**config.mk**
```make
export PLATFORM = asap7
export DESIGN_NAME = instruction_fetch
export DESIGN_NICKNAME = d
export VERILOG_FILES = /design/src/rtl/ifetch_pkg.sv /design/src/rtl/ifetch_watchdog.sv /design/src/rtl/instruction_fetch.sv
export SDC_FILE = /design/constraint.sdc
export NUM_CORES = 1
export LEC_CHECK = 0
export CAP_MARGIN = 20
export CORE_MARGIN = 2
export CORE_UTILIZATION = 45
export CORNER = BC
export DETAILED_ROUTE_END_ITERATION = 12
export DONT_BUFFER_PORTS = 1
export PLACE_DENSITY = 0.6
export SETUP_SLACK_MARGIN = 2.0
export SLEW_MARGIN = 40
export SYNTH_ARGS = -nofsm -noshare
export SYNTH_HDL_FRONTEND = slang
export SYNTH_HIERARCHICAL = 1
export SYNTH_MINIMUM_KEEP_SIZE = 0
export SYNTH_SLANG_ARGS = --single-unit
```
**constraint.sdc**
```tcl
# times in ps, capacitances in fF
create_clock -name clk -period 271 [get_ports clk]
set_input_delay 27.1 -clock clk [delete_from_list [all_inputs] [get_ports clk]]
set_output_delay 27.1 -clock clk [all_outputs]
set_load 1 [all_outputs]
```
**src/rtl/ifetch_pkg.sv**
```systemverilog
// rtl/ifetch_pkg.sv - shared types and constants for the instruction fetch stage
package ifetch_pkg;

    // Fetch sequencer states
    typedef enum logic [1:0] {
        ST_IDLE  = 2'd0,
        ST_REQ   = 2'd1,
        ST_DRAIN = 2'd2,
        ST_HOLD  = 2'd3
    } ifetch_state_t;

    localparam logic [31:0] PC_INC                 = 32'd4;
    localparam logic [31:0] DEFAULT_RESET_PC       = 32'h0000_0000;
    localparam int unsigned DEFAULT_TIMEOUT_CYCLES = 16;

    // Force a byte address onto a word boundary
    function automatic logic [31:0] word_align(input logic [31:0] addr);
        return {addr[31:2], 2'b00};
    endfunction

endpackage

```
**src/rtl/ifetch_watchdog.sv**
```systemverilog
// rtl/ifetch_watchdog.sv - counts consecutive unanswered memory request cycles
module ifetch_watchdog #(
    parameter int unsigned TIMEOUT_CYCLES = 16
) (
    input  logic clk,
    input  logic reset,
    input  logic i_waiting,
    output logic o_expired
);

    localparam int unsigned CW = $clog2(TIMEOUT_CYCLES + 1);

    logic [CW-1:0] r_count;

    // Expiry fires during the last permitted waiting cycle so the fetch stage
    // can abandon the request on the same edge the limit is reached.
    assign o_expired = i_waiting && (r_count == CW'(TIMEOUT_CYCLES - 1));

    // Count waiting cycles; any cycle without a pending request restarts the count
    always_ff @(posedge clk) begin
        if (reset) begin
            r_count <= '0;
        end else if (!i_waiting || o_expired) begin
            r_count <= '0;
        end else begin
            r_count <= r_count + CW'(1);
        end
    end

endmodule

```
**src/rtl/instruction_fetch.sv**
```systemverilog
// rtl/instruction_fetch.sv - fetch stage: pc, memory req/ack, IR latch, redirects; IFETCH_TIMEOUT_EN adds a watchdog
module instruction_fetch
    import ifetch_pkg::*;
#(
    parameter logic [31:0] RESET_PC       = DEFAULT_RESET_PC,
    parameter int unsigned TIMEOUT_CYCLES = DEFAULT_TIMEOUT_CYCLES
) (
    input  logic        clk,
    input  logic        reset,
    input  logic        fetch_en,
    input  logic        ir_consume,
    input  logic        branch_valid,
    input  logic [31:0] branch_target,
    output logic        mem_req,
    output logic [31:0] mem_addr,
    input  logic        mem_ack,
    input  logic [31:0] mem_rdata,
    output logic [31:0] IR,
    output logic        IR_valid,
    output logic [31:0] IR_pc,
    output logic        align_fault,
    output logic        fetch_error
);

    ifetch_state_t r_state;
    logic [31:0]   r_pc;
    logic          r_mem_req;
    logic [31:0]   r_mem_addr;
    logic [31:0]   r_ir;
    logic          r_ir_valid;
    logic [31:0]   r_ir_pc;
    logic          r_align_fault;
    logic          w_ack;
    logic          w_timeout;
    logic [31:0]   w_target;

    generate
        if (RESET_PC[1:0] != 2'b00) begin : g_bad_reset_pc
            $error("RESET_PC must be word aligned");
        end
        if (TIMEOUT_CYCLES == 0) begin : g_bad_timeout
            $error("TIMEOUT_CYCLES must be non-zero");
        end
    endgenerate

    // An ack only means something while a request is actually on the bus
    assign w_ack    = mem_ack && r_mem_req;
    assign w_target = word_align(branch_target);

`ifdef IFETCH_TIMEOUT_EN
    logic w_waiting;
    logic r_fetch_error;

    assign w_waiting = r_mem_req && !mem_ack;

    ifetch_watchdog #(
        .TIMEOUT_CYCLES (TIMEOUT_CYCLES)
    ) u_watchdog (
        .clk       (clk),
        .reset     (reset),
        .i_waiting (w_waiting),
        .o_expired (w_timeout)
    );

    // Sticky error flag; only reset clears it
    always_ff @(posedge clk) begin
        if (reset) begin
            r_fetch_error <= 1'b0;
        end else if (w_timeout && !branch_valid) begin
            r_fetch_error <= 1'b1;
        end
    end

    assign fetch_error = r_fetch_error;
`else
    assign w_timeout   = 1'b0;
    assign fetch_error = 1'b0;
`endif

    // Fetch sequencer: a redirect outranks timeout, ack and consume in the same cycle
    always_ff @(posedge clk) begin
        if (reset) begin
            r_state       <= ST_IDLE;
            r_pc          <= RESET_PC;
            r_mem_req     <= 1'b0;
            r_mem_addr    <= RESET_PC;
            r_ir          <= '0;
            r_ir_valid    <= 1'b0;
            r_ir_pc       <= '0;
            r_align_fault <= 1'b0;
        end else begin
            r_align_fault <= 1'b0;
            if (branch_valid) begin
                r_pc          <= w_target;
                r_ir_valid    <= 1'b0;
                r_align_fault <= (branch_target[1:0] != 2'b00);
                case (r_state)
                    ST_REQ: begin
                        if (w_ack) begin
                            // Returned word belongs to the old stream: drop it
                            r_state    <= ST_REQ;
                            r_mem_req  <= 1'b1;
                            r_mem_addr <= w_target;
                        end else begin
                            // Read still in flight; let it finish at the stale address
                            r_state <= ST_DRAIN;
                        end
                    end
                    ST_DRAIN: begin
                        r_state <= ST_DRAIN;
                    end
                    default: begin
                        r_state    <= ST_REQ;
                        r_mem_req  <= 1'b1;
                        r_mem_addr <= w_target;
                    end
                endcase
            end else if (w_timeout) begin
                r_state   <= ST_IDLE;
                r_mem_req <= 1'b0;
            end else begin
                case (r_state)
                    ST_IDLE: begin
                        if (fetch_en) begin
                            r_state    <= ST_REQ;
                            r_mem_req  <= 1'b1;
                            r_mem_addr <= r_pc;
                        end
                    end
                    ST_REQ: begin
                        if (w_ack) begin
                            r_ir       <= mem_rdata;
                            r_ir_pc    <= r_pc;
                            r_ir_valid <= 1'b1;
                            r_pc       <= r_pc + PC_INC;
                            r_mem_req  <= 1'b0;
                            r_state    <= ST_HOLD;
                        end
                    end
                    ST_DRAIN: begin
                        if (w_ack) begin
                            // Stale word discarded; request continues at the redirected pc
                            r_state    <= ST_REQ;
                            r_mem_addr <= r_pc;
                        end
                    end
                    ST_HOLD: begin
                        if (ir_consume) begin
                            r_ir_valid <= 1'b0;
                            if (fetch_en) begin
                                r_state    <= ST_REQ;
                                r_mem_req  <= 1'b1;
                                r_mem_addr <= r_pc;
                            end else begin
                                r_state <= ST_IDLE;
                            end
                        end
                    end
                    default: begin
                        r_state <= ST_IDLE;
                    end
                endcase
            end
        end
    end

    assign mem_req     = r_mem_req;
    assign mem_addr    = r_mem_addr;
    assign IR          = r_ir;
    assign IR_valid    = r_ir_valid;
    assign IR_pc       = r_ir_pc;
    assign align_fault = r_align_fault;

endmodule

```
==> results by group, run 1 <==
Power
  • Pint: 1.44 mW
  • Maximum vdd drop: a little under 7000 uV
  • Seq pwr share: 42.5%
  • Pleak: 67.6 nW
  • Logic gate share of total power: 15.4%
  • Sw Share: 25.3%
  • PD cells: 18100 nW/um^2
  • NetSw: approximately 0.49 mW
  • Clock Power Share: 42.1%

Setup path
  • Largest fanout on the critical path: 28
  • Worst-path cell chain: AO32x1 > NAND2x1 > OAI21x1 > OA211x2 > BUFx2 > AOI211x1
  • Critical path startpoint category: flop
  • Largest stage delay, worst path: 57 ps
  • Cell at the slowest stage of the critical path: DFFHQNx1
  • WS Path Type: reg2reg
  • Worst Path Required: 318 ps
  • CP arrival: approximately 290 ps
  • CP Capture Type: flop

Placed design
  • GPL Wtd Cong: 0.547
  • Detailed placer's ending HPWL: 1520 um
  • IO buf count: 0
  • Placed Area: 89.9 sq um

Floorplanning
  • Starting Density: between 40% and 50%
  • Row cnt: 51
  • Die width: 18.1 um
  • Core ar.: ~190 sq um
  • Ports: 170
  • Die H: 18.1 um
  • Die ar.: 328 sq um

Logic synthesis
  • Synth area leader: DFFHQNx1
  • Distinct cell type count after synthesis: 25
  • Post-synth top area share: 41.4%
  • Register bit count reported by yosys: 127
  • Top post-synthesis cells by area: DFFHQNx1, OA211x2, AOI211x1, NAND2x1, OR3x1
  • Syn_area_per_cell: 0.130 sq um
  • Seq/Total Area, Yosys: 41.4%
  • Post-Syn Area: a little under 90 sq um
  • Count leader, synth: DFFHQNx1
  • Asr flop ratio synth: 0%
  • Synth cell count leaders: DFFHQNx1, INVx1, OA211x2
  • Ys Warns: 32
  • Ys flop type: DFFHQNx1
  • Mapped Cells: 686

STA
  • Fin Setup TNS: 0 ps
  • FMAX: 4.08 GHz
  • Worst Tran Pin Value: 170 ps
  • RSZ-0062 raised after global routing: false
  • Final Hold Viols: 0
  • Clk_skew: about 4.0 ps
  • Part of the cycle the worst path needs: 90.5%
  • Post-layout min period: between 200 and 250 ps
  • Final setup violation count: 0
  • Final Max Tran Viols: 0
  • Max-slew headroom: 47.0%

Clock tree
  • CTS H-tree depth: 4
  • Clock Latency Late Sink: ~62 ps
  • Post-CTS Setup Repair Bufs: 0
  • Deepest clock path buffer count: 2
  • Number of buffers created by CTS: 17
  • CTS clk-pin slew, worst paths: 12 ps
  • CTS sink count: 127
  • CTS root buffer: BUFx4
  • CTS tree: built

Cells and area
  • Nets: 885
  • Layout fillers: a little under 1000
  • N_diodes: 0
  • Design area: 107 sq um
  • Share of layout cells above drive strength 1: 43.3%
  • Area grow syn2layout: 19.2%

Job
  • Max Cap Violations: 0

Route
  • WL per Instance: 2.45 um
  • Initial drt markers: 150
  • Drt pass-1 iters: 4
  • Antenna-violating nets left: 0
  • Vias: 6702
  • Via density: 7.21
  • # DRC: 0
  • Final WL: 2270 um

GRT
  • Global-route wire length before repair: 3380 um
  • Total grt overflow: 0
  • Total track usage: 8.11%
  • Vias in the first global route: between 6000 and 7000
  • Largest net degree at the start of global routing: 67

Status
  • Status: finished, final reports clean

Hold path
  • Hold Path Class: in2reg
[path summary, 6_finish.rpt]
check                            start                         to  slack [ps]  cells after the start
max            r_state[0]$_SDFFE_PP0P_  mem_addr[28]$_SDFFE_PP0P_          26                      6
min                  branch_target[24]      r_pc[24]$_SDFFE_PP0P_           1                      5
max reg2reg    r_state[0]$_SDFFE_PP0P_  mem_addr[28]$_SDFFE_PP0P_          26                      6
min reg2reg  mem_addr[31]$_SDFFE_PP0P_  mem_addr[31]$_SDFFE_PP0P_          40                      1
[per-stage QoR]
| stage | hold WS, ps | worst slack [ps] | utilization, % | total power, mW | instances |
|---|---|---|---|---|---|
| final | 1.18 | 25.7 | 55.2 | 1.93 | 929 |
| after global routing | 0.0319 | 18.1 | 55.2 | 1.98 | 929 |
| after CTS | 0.0685 | 27.8 | 54.7 | 1.93 | 923 |
| after detailed placement | 32.6 | 29.4 | 46.5 | 1.07 | 748 |
| after global placement | 32.4 | 31.3 | 46.5 | 1.07 | 748 |
| after floorplan | 31.7 | 35.3 | - | 1.06 | 690 |
[cells in the final DEF, fill, tap and decap left out, types with 3 or more instances in the layout]
master / instances
AOI21x1: 12
NAND2x1: 55
AO21x1: 8
INVx3: 4
BUFx6f: 3
OR4x1: 21
BUFx3: 18
OR2x2: 9
XNOR2x2: 25
BUFx12: 5
BUFx2: 147
OA21x2: 26
AND2x2: 4
OAI21x1: 8
INVx1: 106
NOR2x1: 25
AOI211x1: 29
DFFHQNx1: 127
OR3x1: 54
BUFx10: 16
OR5x1: 10
TIELOx1: 5
BUFx4f: 3
AO221x1: 6
OA211x2: 89
[layer usage]
layer  wire [um]  global-route usage (%)
M7             0                       0
M6             0                       0
M5            76                    2.09
M4           286                    3.67
M3           987                    14.4
M2           923                    19.6
[registers in the layout, summed over array words and instances (netlist names)]
name and cells:
r_pc 30, IR 32, align_fault 1, r_state 2, mem_addr 30, IR_valid 1, IR_pc 30, mem_req 1
[worst max-delay path: cells and delay by family (launching register included)]
family	cells	cell delay, ps
compound gates	4	143
buf+inv	1	15
flops	1	57
simple gates	1	12
[cells by family after synthesis]
kind of cell	Yosys count	synth area share, %
buffers and inverters	170	10.5
AND/OR/NAND/NOR	181	18.4
other	1	0.0489
AO/OA/AOI/OAI	180	24.9
flip-flops	127	41.4
XOR/XNOR	27	4.84
[power groups by stage]
stage	Sequential, mW	Combinational (mW)	Clock [mW]
after floorplan	0.833	0.231	0
after global placement	0.839	0.230	0
after detailed placement	0.840	0.231	0
after CTS	0.819	0.296	0.819
after global routing	0.822	0.312	0.842
final	0.819	0.297	0.811
[repair_timing]
item	4_1_cts	5_1_grt
endpoints found under the setup margin	0	0
hold buffers	144	4
hold endpoints to repair	99	15
resized for setup	0	0
[area by class of cell]
type / instances / area, sq um / area share, %
Timing Repair Buffer: 170 / 13.4 / 12.5
Clock buffer: 25 / 4.88 / 4.58
Tie cell: 5 / 0.219 / 0.205
Sequential cell: 127 / 37.0 / 34.7
Clock inverter: 6 / 0.496 / 0.465
Multi-Input combinational cell: 388 / 43.1 / 40.4
Inverter: 106 / 4.64 / 4.34
Tap cell: 102 / 2.97 / 2.79
No activity file was read; power rests on OpenSTA's default activity.
==> run 2, diff against run 1 <==
--- a/config.mk
+++ b/config.mk
@@ -12,6 +12,7 @@
 export DETAILED_ROUTE_END_ITERATION = 12
 export DONT_BUFFER_PORTS = 1
 export PLACE_DENSITY = 0.6
+export REMOVE_ABC_BUFFERS = 1
 export SETUP_SLACK_MARGIN = 2.0
 export SLEW_MARGIN = 40
 export SYNTH_ARGS = -nofsm -noshare
==> run 2 against run 1 <==
Against the previous run: utilization increased by 0.44 points; combinational power increased by 2%; via count increased by 1.7%; critical path depth increased by 1; cell area increased by 0.81%; register-to-register slack got worse by 8 ps; routed wire length increased by 1.9%; maximum frequency decreased by 3.2%; power increased by 1.8%; flip-flop and latch count unchanged; global-route usage increased by 0.12 points; count of clock-buffer cells in the layout increased by 3; critical endpoint is now mem_addr[5]$_SDFFE_PP0P_.
==> results by group, run 2 (synthesized netlist as in run 1, its figures left out) <==
Power
  • Pwr Total: 1.96 mW (was 1.93 mW)
  • Logic gate share of total power: 15.5% (was 15.4%)
  • PD cells: 18200 nW/um^2 (was 18100 nW/um^2)
  • Maximum vdd drop: 5510 uV (was 6830 uV)
  • Clock Power Share: 42.7% (was 42.1%)
  • Sw Share: 24.2% (was 25.3%)
  • Pleak: 68.1 nW (was 67.6 nW)
  • NetSw: 0.475 mW (was 0.488 mW)
  • Pint: 1.49 mW (was 1.44 mW)
  • Seq pwr share: 41.8% (was 42.5%)

Placed design
  • IO buf count: 0 (unchanged)
  • Placed Cells: 746 (was 748)
  • Detailed placer's ending HPWL: 1480 um (was 1520 um)
  • GPL Wtd Cong: 0.560 (was 0.547)
  • Placed Area: 89.8 sq um (was 89.9 sq um)

STA
  • Max-slew headroom: 56.5% (was 47.0%)
  • Worst Tran Pin Value: 139 ps (was 170 ps)
  • FMAX: 3.95 GHz (was 4.08 GHz)
  • Final setup violation count: 0 (unchanged)
  • Part of the cycle the worst path needs: 93.5% (was 90.5%)
  • Final Max Tran Viols: 0 (unchanged)
  • Final Hold Viols: 0 (unchanged)
  • RSZ-0062 raised after global routing: false (unchanged)
  • Post-layout min period: 253 ps (was 245 ps)
  • Fin Setup TNS: 0 ps (unchanged)
  • Clk_skew: 3.70 ps (was 3.97 ps)

Cells and area
  • FF/Latch Area: 37.0 sq um (unchanged)
  • Nets: 894 (was 885)
  • Layout fillers: 970 (was 966)
  • Commonest cells after routing, fill and taps aside: BUFx2, DFFHQNx1, INVx1 (unchanged)
  • Most common cell after layout, fill and taps aside: BUFx2 (unchanged)
  • Area of the multi-input gates: 43.1 sq um (unchanged)
  • Share of layout cells above drive strength 1: 43.8% (was 43.3%)
  • N_diodes: 0 (unchanged)
  • Design area: 108 sq um (was 107 sq um)
  • Final non-filler cell total: 936 (was 929)
  • Area grow syn2layout: 20.2% (was 19.2%)
  • Fin util: 55.6% (was 55.2%)
  • Max reg flops: 32 (unchanged)

Floorplanning
  • Die ar.: 328 sq um (unchanged)
  • Starting Density: 46.3% (unchanged)
  • Ports: 170 (unchanged)
  • Row cnt: 51 (unchanged)
  • Die H: 18.1 um (unchanged)
  • Core ar.: 193 sq um (unchanged)
  • Die width: 18.1 um (unchanged)

Clock tree
  • Number of buffers created by CTS: 17 (unchanged)
  • CTS clk-pin slew, worst paths: 10 ps (was 12 ps)
  • Post-CTS Setup Repair Bufs: 0 (unchanged)
  • CTS H-tree depth: 4 (unchanged)
  • CTS root buffer: BUFx4 (unchanged)
  • Post-CTS sizing: 0 (unchanged)
  • Deepest clock path buffer count: 2 (unchanged)
  • Hold_buf cts: 149 (was 144)
  • Clock Latency Late Sink: 61 ps (was 62 ps)
  • CTS tree: built (unchanged)
  • CTS sink count: 127 (unchanged)

Route
  • Drt pass-1 iters: 4 (unchanged)
  • WL per Instance: 2.47 um (was 2.45 um)
  • Antenna-violating nets left: 0 (unchanged)
  • Vias: 6815 (was 6702)
  • # DRC: 0 (unchanged)
  • Via density: 7.28 (was 7.21)
  • Final WL: 2320 um (was 2270 um)
  • Initial drt markers: 175 (was 150)

Setup path
  • Largest fanout on the critical path: 29 (was 28)
  • CP arrival: 300 ps (was 293 ps)
  • WS Path Type: reg2reg (unchanged)
  • Worst Path Required: 317 ps (was 318 ps)
  • Critical path startpoint category: flop (unchanged)
  • CP Capture Type: flop (unchanged)

GRT
  • M2 usage in global routing: 17.9% (was 19.6%)
  • M3 Track Usage GR: 15.9% (was 14.4%)
  • Global-route wire length before repair: 3460 um (was 3380 um)
  • GR M4 Demand/Resource: 4.22% (was 3.67%)
  • Largest net degree at the start of global routing: 69 (was 67)
  • Total grt overflow: 0 (unchanged)
  • Vias in the first global route: 6428 (was 6077)
  • Busiest grt layer: M2 (unchanged)
  • Total track usage: 8.24% (was 8.11%)

Job
  • Max Cap Violations: 0 (unchanged)

Hold path
  • Hold Path Class: in2reg (unchanged)

Status
  • Status: finished, final reports clean (unchanged)
==> run 2: cell types whose count changed in the layout (fill, tap and decap cells not counted) <==
cell,delta
BUFx3,-3
INVx3,-3
BUFx4f,+3
INVx5,-2
BUFx6f,+1
BUFx12,-3
BUFx2,+12
BUFx24,+2
==> run 2: worst paths after layout <==
path / from / endpoint / slack (ps) / cells after the start
max: mem_req$_SDFFE_PP0P_ / mem_addr[5]$_SDFFE_PP0P_ / 18 / 7
min: ir_consume / mem_req$_SDFFE_PP0P_ / 3 / 4
max reg2reg: mem_req$_SDFFE_PP0P_ / mem_addr[5]$_SDFFE_PP0P_ / 18 / 7
min reg2reg: mem_addr[4]$_SDFFE_PP0P_ / mem_addr[4]$_SDFFE_PP0P_ / 40 / 1
==> run 2: power groups by stage <==
stage	Combinational (mW)	Clock (mW)	Sequential, mW
after global routing	0.319	0.871	0.823
after global placement	0.231	0	0.840
final	0.303	0.839	0.820
after floorplan	0.195	0	0.838
after detailed placement	0.232	0	0.840
after CTS	0.300	0.848	0.820
==> run 2: through the flow <==
| stage | hold WS [ps] | setup WS (ps) |
|---|---|---|
| after global placement | 32.5 | 36.1 |
| final | 2.61 | 17.7 |
| after global routing | 0.482 | 8.40 |
| after floorplan | 21.8 | -246 |
| after detailed placement | 33.1 | 35.7 |
| after CTS | 0.000853 | 21.4 |
==> run 2: critical path, cell delays in order, from the launching register on <==
cell	delay [ps]
DFFHQNx1	45
INVx1	20
AO32x1	25
NAND2x1	12
OAI21x1	48
OA211x2	56
BUFx2	15
AOI211x1	11
==> run 2: area by class of cell <==
type                            instances  area share (%)
Multi-Input combinational cell        388            40.1
Inverter                              106            4.31
Clock inverter                          1          0.0678
Sequential cell                       127            34.4
Tap cell                              102            2.76
Clock buffer                           28            5.10
Tie cell                                5           0.203
Timing Repair Buffer                  179            13.1
==> run 2: per-layer routing <==
metal	up-vias	wire (um)
M1	2607	-
M2	3655	894
M3	458	1040
M4	91	284
M5	2	90
M6	2	0
M7	-	2
==> run 3, diff against run 2 <==
--- a/config.mk
+++ b/config.mk
@@ -11,6 +11,7 @@
 export CORNER = BC
 export DETAILED_ROUTE_END_ITERATION = 12
 export DONT_BUFFER_PORTS = 1
+export GPL_TIMING_DRIVEN = 0
 export PLACE_DENSITY = 0.6
 export REMOVE_ABC_BUFFERS = 1
 export SETUP_SLACK_MARGIN = 2.0
==> run 3 against run 2 <==
Against the previous run: power grew 2.4%; register-to-register slack lost 11 ps; flip-flop and latch count is the same; die area is the same; sequential power grew 0.9%; hold slack gained 0.31 ps; maximum frequency shrank 4.3%; combinational power shrank 3%; largest cell class unchanged; largest power group unchanged.
==> results by group, run 3 (synthesized netlist as in run 1, its figures left out) <==
Clock tree
  • CTS H-tree depth: 4 (unchanged)
  • CTS clk-pin slew, worst paths: 13 ps (was 10 ps)
  • CTS tree: built (unchanged)
  • Number of buffers created by CTS: 17 (unchanged)
  • Clock Latency Late Sink: 62 ps (was 61 ps)
  • CTS root buffer: BUFx4 (unchanged)
  • Deepest clock path buffer count: 2 (unchanged)
  • CTS sink count: 127 (unchanged)

GRT
  • Total track usage: 8.48% (was 8.24%)
  • Global-route wire length before repair: 3520 um (was 3460 um)
  • Largest net degree at the start of global routing: 68 (was 69)
  • Total grt overflow: 0 (unchanged)
  • Vias in the first global route: 6302 (was 6428)

Cells and area
  • Share of layout cells above drive strength 1: 44.2% (was 43.8%)
  • Area of the multi-input gates: 43.4 sq um (was 43.1 sq um)
  • Area grow syn2layout: 20.4% (was 20.2%)
  • Commonest cells after routing, fill and taps aside: BUFx2, DFFHQNx1, INVx1 (unchanged)
  • FF/Latch Area: 37.1 sq um (was 37.0 sq um)
  • Final non-filler cell total: 934 (was 936)
  • Nets: 889 (was 894)
  • Fin util: 55.8% (was 55.6%)
  • Layout fillers: 962 (was 970)
  • N_diodes: 0 (unchanged)
  • Most common cell after layout, fill and taps aside: BUFx2 (unchanged)
  • Max reg flops: 32 (unchanged)

Setup path
  • Critical path startpoint category: flop (unchanged)
  • Critical path startpoint: r_state[1]$_SDFFE_PP0P_ (was mem_req$_SDFFE_PP0P_)
  • Worst Path Required: 327 ps (was 317 ps)
  • R2r startpoint: r_state[1]$_SDFFE_PP0P_ (was mem_req$_SDFFE_PP0P_)
  • WS Path Type: reg2reg (unchanged)
  • Largest fanout on the critical path: 29 (unchanged)
  • CP arrival: 321 ps (was 300 ps)
  • CP Capture Type: flop (unchanged)

Route
  • Antenna-violating nets left: 0 (unchanged)
  • # DRC: 0 (unchanged)
  • Via density: 7.46 (was 7.28)
  • WL per Instance: 2.60 um (was 2.47 um)
  • M4 wire length: 309 um (was 284 um)
  • WL M2: 944 um (was 894 um)
  • Initial drt markers: 152 (was 175)
  • Drt pass-1 iters: 4 (unchanged)
  • Vias: 6966 (was 6815)
  • M3 wire len: 1080 um (was 1040 um)
  • Final WL: 2420 um (was 2320 um)

Power
  • Pleak: 68.7 nW (was 68.1 nW)
  • Maximum vdd drop: 5350 uV (was 5510 uV)
  • PD cells: 18600 nW/um^2 (was 18200 nW/um^2)
  • Pwr Total: 2.01 mW (was 1.96 mW)

Floorplanning
  • Die H: 18.1 um (unchanged)
  • Starting Density: 46.3% (unchanged)
  • Row cnt: 51 (unchanged)
  • Die width: 18.1 um (unchanged)
  • Ports: 170 (unchanged)
  • Die ar.: 328 sq um (unchanged)
  • Core ar.: 193 sq um (unchanged)

STA
  • Fin Setup TNS: 0 ps (unchanged)
  • Worst Tran Pin Value: 169 ps (was 139 ps)
  • FMAX: 3.78 GHz (was 3.95 GHz)
  • Post-layout min period: 265 ps (was 253 ps)
  • Final Hold Viols: 0 (unchanged)
  • Final Max Tran Viols: 0 (unchanged)
  • Part of the cycle the worst path needs: 97.7% (was 93.5%)
  • Hold WS: 2.92 ps (was 2.61 ps)
  • Final setup violation count: 0 (unchanged)
  • Clk_skew: 4.15 ps (was 3.70 ps)
  • Max-slew headroom: 47.1% (was 56.5%)

Placed design
  • IO buf count: 0 (unchanged)
  • Detailed placer's ending HPWL: 1390 um (was 1480 um)
  • Placed Cells: 732 (was 746)
  • GPL Wtd Cong: 0.543 (was 0.560)

Status
  • Status: finished, final reports clean (unchanged)

Job
  • Max Cap Violations: 0 (unchanged)

Hold path
  • HP Start: branch_target[5] (was ir_consume)
  • Hold Path Class: in2reg (unchanged)
run 3: per-stage QoR:
stage                     setup slack [ps]  area [sq um]
after floorplan                       -246          84.9
after global placement                -383          87.9
after detailed placement             -74.6          89.0
after CTS                             5.05           107
after global routing                -0.926           108
final                                 6.31           108
run 3: repair_timing:
action,CTS,global route
gates cloned,2,1
hold buffers,154,9
setup buffers,1,3
endpoints found under the setup margin,88,11
hold endpoints to repair,99,10
pin swaps,1,1
run 3: path summary, 6_finish.rpt:
| check | slack, ps | cells past startpoint | end |
|---|---|---|---|
| worst max-delay path | 6 | 6 | mem_req$_SDFFE_PP0P_ |
| worst min-delay path | 3 | 5 | r_pc[5]$_SDFFE_PP0P_ |
| worst min register to register | 40 | 1 | mem_addr[2]$_SDFFE_PP0P_ |
| worst max register to register | 6 | 6 | mem_req$_SDFFE_PP0P_ |
run 3: power breakdown:
group	internal (mW)	switching, mW	leakage, nW
logic	0.145	0.148	42.3
clock network	0.568	0.321	5.63
registers	0.780	0.0465	20.8
total	1.49	0.516	68.7
run 3: cell type report:
type,count,area share [%]
Clock buffer,23,4.84
Sequential cell,127,34.4
Inverter,106,4.33
Multi-Input combinational cell,391,40.3
Clock inverter,9,0.703
Timing Repair Buffer,171,12.5
Tie cell,5,0.203
Tap cell,102,2.76
run 3: critical path, cell delays in order, from the launching register on:
cell and delay, ps:
DFFHQNx2 57, INVx2 21, OR4x1 87, AO221x1 36, BUFx2 15, AOI211x1 10
BUFx2 17
run 3: per-layer routing:
metal	vias to the layer above	GRT usage [%]
M1	2608	-
M2	3764	19.1
M3	500	15.9
M4	92	4.24
M5	2	2.28
M6	0	0
M7	-	0
